==> src/rtl/gate_dispatcher.sv <==
// Gate dispatcher: walks the netlist stage's gate list once per sequential cycle and
// hands each gate, with its computed output wire id, to the garbling core over valid/ready.
module gate_dispatcher #(
    parameter int unsigned S    = 14,
    parameter int unsigned CC_W = 16
) (
    input  logic            clk,
    input  logic            rst,
    input  logic            start,
    input  logic [CC_W-1:0] num_cycles,
    input  logic            nl_ready,
    input  logic [S-1:0]    init_size,
    input  logic [S-1:0]    input_size,
    input  logic [S-1:0]    dff_size,
    input  logic [S-1:0]    gate_size,
    input  logic [S-1:0]    in0,
    input  logic [S-1:0]    in1,
    input  logic            in0F,
    input  logic            in1F,
    input  logic [3:0]      g_logic,
    input  logic            is_output,
    output logic [S-1:0]    rd_addr,
    output logic            prep_next_cycle,
    output logic            gate_valid,
    input  logic            gate_ready,
    output logic [S-1:0]    gate_in0,
    output logic [S-1:0]    gate_in1,
    output logic            gate_in0F,
    output logic            gate_in1F,
    output logic            gate_is_output,
    output logic [3:0]      gate_logic,
    output logic            gate_free,
    output logic [S-1:0]    gate_out_wire,
    output logic [CC_W-1:0] cycle_idx,
    output logic            done,
    output logic [31:0]     free_cnt,
    output logic [31:0]     nonfree_cnt
);

    typedef enum logic [2:0] {
        ST_IDLE,
        ST_WAIT_NL,
        ST_ISSUE,
        ST_CYCLE_END,
        ST_DONE
    } state_e;

    state_e          state_q, state_d;
    logic [S-1:0]    rd_addr_q, rd_addr_d;
    logic [CC_W-1:0] cycle_idx_q, cycle_idx_d;
    logic [CC_W-1:0] cyc_total_q, cyc_total_d;
    logic [31:0]     free_cnt_q, free_cnt_d;
    logic [31:0]     nonfree_cnt_q, nonfree_cnt_d;

    logic            valid_c;
    logic            prep_c;
    logic            done_c;
    logic            free_c;
    logic [S-1:0]    out_wire_c;

    // Gate output wires follow circuit inputs and flip-flop outputs in the wire numbering.
    assign out_wire_c = init_size + input_size + dff_size + rd_addr_q;
    assign free_c     = (g_logic == 4'b0110) || (g_logic == 4'b1001);

    // Next-state, counters and state-decoded strobes
    always_comb begin
        state_d       = state_q;
        rd_addr_d     = rd_addr_q;
        cycle_idx_d   = cycle_idx_q;
        cyc_total_d   = cyc_total_q;
        free_cnt_d    = free_cnt_q;
        nonfree_cnt_d = nonfree_cnt_q;
        valid_c       = 1'b0;
        prep_c        = 1'b0;
        done_c        = 1'b0;

        case (state_q)
            ST_IDLE: begin
                if (start) begin
                    cyc_total_d   = (num_cycles == '0) ? CC_W'(1) : num_cycles;
                    cycle_idx_d   = '0;
                    free_cnt_d    = '0;
                    nonfree_cnt_d = '0;
                    state_d       = ST_WAIT_NL;
                end
            end
            ST_WAIT_NL: begin
                if (nl_ready) begin
                    rd_addr_d = '0;
                    state_d   = ST_ISSUE;
                end
            end
            ST_ISSUE: begin
                if (gate_size == '0) begin
                    state_d = ST_CYCLE_END;
                end else begin
                    valid_c = 1'b1;
                    if (gate_ready) begin
                        if (free_c) begin
                            free_cnt_d = free_cnt_q + 32'd1;
                        end else begin
                            nonfree_cnt_d = nonfree_cnt_q + 32'd1;
                        end
                        if (rd_addr_q == gate_size - S'(1)) begin
                            state_d = ST_CYCLE_END;
                        end else begin
                            rd_addr_d = rd_addr_q + S'(1);
                        end
                    end
                end
            end
            ST_CYCLE_END: begin
                if (cycle_idx_q == cyc_total_q - CC_W'(1)) begin
                    state_d = ST_DONE;
                end else begin
                    prep_c      = 1'b1;
                    cycle_idx_d = cycle_idx_q + CC_W'(1);
                    state_d     = ST_WAIT_NL;
                end
            end
            ST_DONE: begin
                done_c = 1'b1;
            end
            default: begin
                state_d = ST_IDLE;
            end
        endcase
    end

    always_ff @(posedge clk) begin
        if (rst) begin
            state_q       <= ST_IDLE;
            rd_addr_q     <= '0;
            cycle_idx_q   <= '0;
            cyc_total_q   <= '0;
            free_cnt_q    <= '0;
            nonfree_cnt_q <= '0;
        end else begin
            state_q       <= state_d;
            rd_addr_q     <= rd_addr_d;
            cycle_idx_q   <= cycle_idx_d;
            cyc_total_q   <= cyc_total_d;
            free_cnt_q    <= free_cnt_d;
            nonfree_cnt_q <= nonfree_cnt_d;
        end
    end

    // Issued fields follow the netlist stage directly, forced to zero when nothing is offered.
    assign gate_valid      = valid_c;
    assign gate_in0        = valid_c ? in0        : '0;
    assign gate_in1        = valid_c ? in1        : '0;
    assign gate_in0F       = valid_c & in0F;
    assign gate_in1F       = valid_c & in1F;
    assign gate_is_output  = valid_c & is_output;
    assign gate_logic      = valid_c ? g_logic    : 4'b0000;
    assign gate_free       = valid_c & free_c;
    assign gate_out_wire   = valid_c ? out_wire_c : '0;

    assign rd_addr         = rd_addr_q;
    assign prep_next_cycle = prep_c;
    assign done            = done_c;
    assign cycle_idx       = cycle_idx_q;
    assign free_cnt        = free_cnt_q;
    assign nonfree_cnt     = nonfree_cnt_q;

endmodule
==> config.mk <==
export PLATFORM = asap7
export DESIGN_NAME = gate_dispatcher
export DESIGN_NICKNAME = d
export VERILOG_FILES = /design/src/rtl/gate_dispatcher.sv
export SDC_FILE = /design/constraint.sdc
export NUM_CORES = 1
export LEC_CHECK = 0
export BUFFER_PORTS_ARGS = -buffer_cell BUFx4_ASAP7_75t_R
export CORE_AREA = 1.2 1.2 19.7 16.2
export CORNER = WC
export CTS_BUF_LIST = BUFx4_ASAP7_75t_R BUFx8_ASAP7_75t_R
export CTS_CLUSTER_DIAMETER = 5
export DETAILED_ROUTE_END_ITERATION = 16
export DIE_AREA = 0 0 20.9 17.4
export PLACE_DENSITY_LB_ADDON = 0.08
export SYNTH_ARGS = -nofsm -noshare
export SYNTH_HDL_FRONTEND = slang
export SYNTH_SLANG_ARGS = --single-unit
==> constraint.sdc <==
# times in ps, capacitances in fF
create_clock -name clk -period 810 [get_ports clk]
set_input_delay 121.5 -clock clk [delete_from_list [all_inputs] [get_ports clk]]
set_output_delay 121.5 -clock clk [all_outputs]
set_load 2 [all_outputs]
# Word-level counts from Yosys, hierarchy flattened
# Index checks and enable logic that the tools add are counted.
# op_classes
n_eq_ne	18
bitwise_logic	5
addsub	9
n_mux	34
reduce_logical	13
# ops
cell	count
32-bit two-way mux	7
32-bit case mux with 2 select lines	2
14-bit two-way mux	7
32-bit by 1-bit adder with 32-bit output, second input constant	2
16-bit two-way mux	3
14-bit adder	3
16-bit case mux with 2 select lines	1
14-bit case mux with 2 select lines	1
5-bit AND reduction	4
3-bit two-way mux	6
16-bit by 1-bit adder with 16-bit output, second input constant	1
16-bit equality test	1
16-bit zero test	1
2-bit != test, second input constant	8
16-bit by 1-bit subtractor with 16-bit output, second input constant	1
3-bit case mux with 5 select lines	1
14-bit by 1-bit adder with 14-bit output, second input constant	1
14-bit equality test	1
14-bit zero test	1
14-bit by 1-bit subtractor with 14-bit output, second input constant	1
3-bit by 2-bit equality test with 1-bit output, second input constant	2
3-bit != test, second input constant	2
2-bit nonzero test	3
1-bit two-way mux	5
11 further kinds	14
# totals
inputBits	112
wordCells	85
ff_bits	113

# Logic depth before layout (Yosys ltp)
# Gate-level depths: netlist (run 1).
# depth
depth_word	6
mapped_depth	15

# Worst setup path after synthesis (run 1)
# No wires, ideal clock.
# synth_timing
path_type	in2out
start	input input_size[2]
end	output gate_out_wire[13]
path_slack_ps	-94.0
t_required_ps	688.5
path_buffers	0
stages	13
arrival_time_ps	782.5
cell_sequence	FAx1 > INVx1 > FAx1 > FAx1 > INVx1 > MAJx2 > OA221x2 > OA22x2 > OA21x2 > OR5x1 > AND3x1 > XNOR2x2 > AND2x2
# synth_via
elab_chain_len	4
# synth_rtl
element	line	source
start: declaration	13	input logic [S-1:0] input_size,
14-bit adder (3 in a row)	62	assign out_wire_c = init_size + input_size + dff_size + rd_addr_q;
14-bit two-way mux	157	assign gate_out_wire = valid_c ? out_wire_c : '0;
end: declaration	33	output logic [S-1:0] gate_out_wire,
# No other way between the ends.

# Worst setup path in the final report (run 1)
# layout_timing
start	input init_size[1]
end	output gate_out_wire[13]
# layout_via
elab_chain_len	4
# layout_rtl
element	line	source
start: declaration	12	input logic [S-1:0] init_size,
14-bit adder (3 in a row)	62	
14-bit two-way mux	157	
# No other way between the ends.

==> results of run 1 <==
-- layer usage --
layer | vias up | share of wire, %
M4 | 156 | 9.9
M2 | 5375 | 42
M5 | 0 | 4.3
M6 | 0 | 0
M1 | 3990 | -
M7 | - | 0
M3 | 574 | 44
-- sequential cells by signal (all words and copies together) (netlist names) --
signal       flops
free_cnt        32
rd_addr         14
cycle_idx       16
nonfree_cnt     32
cyc_total_q     16
state_q          3
-- through the flow --
| stage | util, % | setup slack [ps] | total power [uW] |
|---|---|---|---|
| detailed placement | 54.7 | -160 | 411 |
| floorplan | - | -94.0 | 348 |
| global placement | 54.7 | -155 | 410 |
| finish | 57.1 | -123 | 538 |
| global route | 57.1 | -152 | 560 |
| CTS | 57.0 | -147 | 540 |
-- kinds of logic after synthesis --
logic type	after synthesis	synth area share (%)
AND/OR/NAND/NOR	425	32.3
flip-flops	113	27.2
adder cells (fa/ha/maj)	32	5.03
XOR/XNOR	71	9.42
buffers and inverters	216	9.53
AO/OA/AOI/OAI	176	16.5
-- layout by cell type (no fill, tap or decap), types with 3 or more instances in the layout --
cell type / count
BUFx4: 249
INVx1: 143
DFFHQNx1: 112
AND3x1: 99
OR3x1: 76
NAND2x1: 60
BUFx2: 58
AND2x2: 55
XNOR2x2: 52
AO21x1: 42
OR2x2: 33
OR4x1: 29
OA211x2: 29
NOR2x1: 27
OAI21x1: 27
AOI21x1: 27
FAx1: 26
OA21x2: 21
OR5x1: 21
BUFx8: 20
XOR2x2: 18
BUFx6f: 11
BUFx3: 10
AND4x1: 9
AO32x1: 9
INVx2: 6
AND5x1: 6
MAJx2: 6
NAND3x1: 5
AO221x1: 5
AOI211x1: 4
OAI22x1: 3
-- where the power goes --
part	switching (uW)	internal, uW	leakage, uW
sequential	10.1	143	0.289
clock	49.5	73.7	0.0776
combinational	119	140	1.96
total	179	357	2.33
-- worst reg2reg max path, stage by stage (launching register included) --
cell      delay, ps
DFFHQNx1         96
OR5x1           107
OR4x1            95
OR4x1            73
OR3x1            53
OR5x1            88
OR2x2            54
OR5x1            84
XNOR2x1          21
AND2x2           31
-- worst paths after layout --
check                               from                      endpoint  slack, ps  cells after the start
max reg2reg  nonfree_cnt[4]$_SDFFE_PP0P_  nonfree_cnt[30]$_SDFFE_PP0P_         87                      9
min                       num_cycles[12]  cyc_total_q[12]$_SDFFE_PP0P_         69                      2
min reg2reg     free_cnt[7]$_SDFFE_PP0P_      free_cnt[7]$_SDFFE_PP0P_        102                      2
max                         init_size[1]             gate_out_wire[13]       -123                     15
-- cell type report --
type / instances / area share [%]
repair buffers: 328 / 20.8
well taps: 110 / 2.05
flip-flops and latches: 113 / 21.1
inverters: 145 / 4.08
clock buffers: 24 / 2.50
clock inverters: 6 / 0.243
multi-input cells: 704 / 49.2
-- timing repair --
item / CTS / global route
setup buffers: 11 / 5
pin swaps: 27 / 11
cloned: 0 / 0
gates resized for setup: 35 / 3
endpoints found under the setup margin: 9 / 9
==> metrics, run 1 <==
M3 wire len=1290 um; multi-input logic area=76.9 um2; Synth Cell Area=121 um2; largest net degree at the start of global routing=47; CTS Hold Buffers Added=0; outcome=complete, but fails checks; flip-flop and latch area=33.0 um2; Die Area=364 um2; sequential share of the synthesized area=27.2%; htree depth=4; max_cap viols=0; dpl cell area=150 um2; M3 Use GR=17.6%; final hold vios=0; Yosys reg bits=113; period utilization=115%; most area-hungry cell type in the Yosys netlist=DFFHQNx1; Hold WS=69.2 ps; DP Wirelength=2330 um; worst-margin pin slew=253 ps; clock root cell=BUFx4; CTS Buffer Depth=2; critical path class=input pin to primary output; Avg Inst Size Synth=0.117 um2; Die Wd=20.9 um; cell row count=55; Placeable Area=273 um2; Setup crit end kind=primary output; Hold Path Class=input pin to flip-flop; RePlAce Congestion=0.562; M2 wire length=1230 um; I/O pin cnt=259; Synth-to-Final Area Change=29.1%; top_reg_cell synth=DFFHQNx1; GRT M2 Usage=23.5%; final clock skew=6.78 ps; Worst-Skew Late Latency=114 ps; post-route ant nets=0; Rel. slew slack=21.1%; Critical Path Slowest Stage Cell=FAx1; Max Slew Vio Count=0; ant diodes=0; CTS tree=done; Remaining Overflow, GRT=0; Port Buffers=258; Top delay family on crit path=adder cells; # setup viols final=7; failing checks=setup timing; CTS buffer count=17; Final Worst Setup Slack=-123 ps; Fmax=1070 MHz; drt drc=0; placed insts=1387; fillers=1501; vias in the first global route=9314; Pwr Density=3440 nW/um2; # clock sinks=113; cells after synthesis=1033; Ys Warns=1; vias per cell=7.06; syn_nets=1171; WP data arrival=812 ps; Overall Global Routing Usage=9.80%; Routed WL per cell=2.06 um; critical path's largest stage delay=97 ps; post-synth top area share=27.2%; Top Usage Layer GRT=M2; Final Non-Filler Cells=1430; via count=10100; DRT Pass-1 Iters=4; asr flop ratio synth=0%; CP Cell Sequence=BUFx12f -> FAx1 -> FAx1 -> NAND2x1 -> FAx1 -> INVx1 -> MAJx2 -> OA221x2 -> OA22x2 -> OA21x2 -> OR5x1 -> AND3x1 -> XNOR2x2 -> AND2x4 -> BUFx6f; clk slew on worst S/H paths=23 ps; RSZ-0062 raised after global routing=yes; fin crit period=933 ps; leakage power=2.33 uW; Initial Util=44.3%; Synth area leaders=DFFHQNx1 27%, AND3x1 7.2%, XNOR2x2 6.9%; Req. time, crit path=689 ps; first-pass GRT wire length=4630 um; share of cells above drive strength 1=44.1%; CP startpoint kind=input pin; Post-Route WL=2940 um; Setup Total Neg Slack=-384 ps; top-count cell post-synth=INVx1; Die Ht=17.4 um; commonest cells in the netlist=145 x INVx1, 113 x DFFHQNx1, 100 x AND3x1; fin area=156 um2; WP buf/inv=3; worst vdd ir=0.00122 V; First DRT Iteration DRCs=314; # nets final=1447; most used cell, CP=FAx1; wire length on M4=292 um; Synth cell types=37; Global Route M4 Usage=4.15%; Critical Path Fanout Max=3
(Power assumes the default switching activity.)
==> run 2: changes to the inputs <==
PLACE_DENSITY_LB_ADDON = 0.2   (was 0.08)
clock period = 917 ps   (was 810 ps; I/O delays follow)
==> metrics, run 2 (same netlist as run 1, synthesis figures left out) <==
fillers=1546; ant diodes=0; Final Worst Setup Slack=-49.3 ps; Max Slew Vio Count=0; failing checks=setup timing; M2 wire length=1220 um; vias in the first global route=9159; Routed WL per cell=2.06 um; worst-margin pin slew=245 ps; Port Buffers=258; R2R Path End=nonfree_cnt[30]$_SDFFE_PP0P_; Final Util=56.0%; largest net degree at the start of global routing=44; first-pass GRT wire length=4510 um; # nets final=1417; critical path launch point=init_size[1]; R2R depth=9; WP data arrival=829 ps; vias per cell=7.11; Die Ht=17.4 um; drt drc=0; hold path endpoint=cyc_total_q[4]$_SDFFE_PP0P_; CTS buffer count=17; post-route ant nets=0; worst r2r src=nonfree_cnt[4]$_SDFFE_PP0P_; RSZ-0062 raised after global routing=yes; final hold vios=0; CP startpoint kind=input pin; Die Wd=20.9 um; Critical Path Fanout Max=3; Worst-Skew Late Latency=115 ps; DRT Pass-1 Iters=4; Die Area=364 um2; commonest non-fill, non-tap cell in the layout=BUFx4; period utilization=105%; Fmax=1030 MHz; critical path class=input pin to primary output; worst vdd ir=0.00101 V; Rel. slew slack=23.4%; share of cells above drive strength 1=42.4%; Req. time, crit path=779 ps; wire length on M4=330 um; final clock skew=7.13 ps; Setup crit end kind=primary output; reg-to-reg slack, setup=156 ps; First DRT Iteration DRCs=274; leakage power=2.27 uW; cell row count=55; via count=9958; Placeable Area=273 um2; max_cap viols=0; most frequent cells in the layout=253 x BUFx4, 145 x INVx1, 113 x DFFHQNx1; RePlAce Congestion=0.575; worst hold path cell count=2; clk slew on worst S/H paths=23 ps; Hold Path Origin=num_cycles[4]; # setup viols final=1; Setup Total Neg Slack=-49.3 ps; Hold Path Class=input pin to flip-flop; outcome=complete, but fails checks; M3 wire len=1230 um; fin crit period=966 ps; Synth-to-Final Area Change=26.6%; # clock sinks=113; Overall Global Routing Usage=9.49%; I/O pin cnt=259; htree depth=4; Remaining Overflow, GRT=0; Post-Route WL=2880 um; CTS Buffer Depth=2; Pwr Density=3030 nW/um2; DP Wirelength=2300 um; clock root cell=BUFx4; Initial Util=44.3%; CTS tree=done
[run 2: cell count changes in the layout (fill, tap and decap cells not counted), sizes merged]
cell  before  now
BUF      352  319
INV      151  155
[run 2: metrics by stage]
step	hold slack, ps	cell area (um2)	instances	setup WS (ps)	total power (uW)
2_1_floorplan	98.9	121	1033	-19.1	307
3_3_place_gp	102	148	1362	-76.8	357
3_5_place_dp	103	148	1362	-81.3	358
4_1_cts	80.3	153	1397	-69.4	466
5_1_grt	74.9	153	1401	-83.2	483
6_report	85.4	153	1401	-49.3	465
[run 2: area by class of cell]
cell class / instances / area (um2) / share of cell area, %
clock buffers: 21 / 3.53 / 2.30
clock inverters: 10 / 0.729 / 0.476
inverters: 145 / 6.34 / 4.14
multi-input cells: 704 / 76.6 / 50.0
flip-flops and latches: 113 / 33.0 / 21.5
well taps: 110 / 3.21 / 2.09
repair buffers: 298 / 29.9 / 19.5
[run 2: timing repair]
| item | in CTS | in global routing |
|---|---|---|
| gates resized for setup | 13 | 5 |
| setup buffers | 4 | 4 |
| hold buffers | 0 | 0 |
| cloned | 0 | 0 |
| setup endpoints to repair | 4 | 5 |
| pin swaps | 15 | 16 |
[run 2: critical path: stages]
cell and delay, ps:
BUFx12f 20, FAx1 84, FAx1 97, NAND2x1 33, FAx1 44, INVx1 25, MAJx2 49, OA221x2 59
OA22x2 41, OA21x2 40, OR5x1 72, AND3x1 30, XNOR2x2 41, AND2x4 29, BUFx6f 25
[run 2: report_power, final]
part	total [uW]	leakage, uW	internal (uW)	switching (uW)
Combinational	220	1.91	117	102
Sequential	137	0.288	126	10.2
Clock	107	0.0766	61.0	46.4
Total	465	2.27	304	158
[run 2: per-layer routing]
| layer | global-route usage [%] | up-vias | part of all wire [%] |
|---|---|---|---|
| M7 | 0 | - | 0 |
| M6 | 0 | 0 | 0 |
| M5 | 2.34 | 0 | 3.2 |
| M4 | 3.87 | 131 | 11 |
| M3 | 16.8 | 625 | 43 |
| M2 | 23.6 | 5271 | 42 |
| M1 | - | 3931 | - |
[run 2: how the worst max path moves through the flow]
| stage | end | slack, ps | cells past startpoint |
|---|---|---|---|
| 2_1_floorplan | gate_out_wire[13] | -19 | 13 |
| 5_1_grt | gate_out_wire[13] | -83 | 15 |
| 3_5_place_dp | gate_out_wire[13] | -81 | 15 |
| 4_1_cts | gate_out_wire[13] | -69 | 15 |
| 6_report | gate_out_wire[13] | -49 | 15 |
| 3_3_place_gp | gate_out_wire[13] | -77 | 15 |
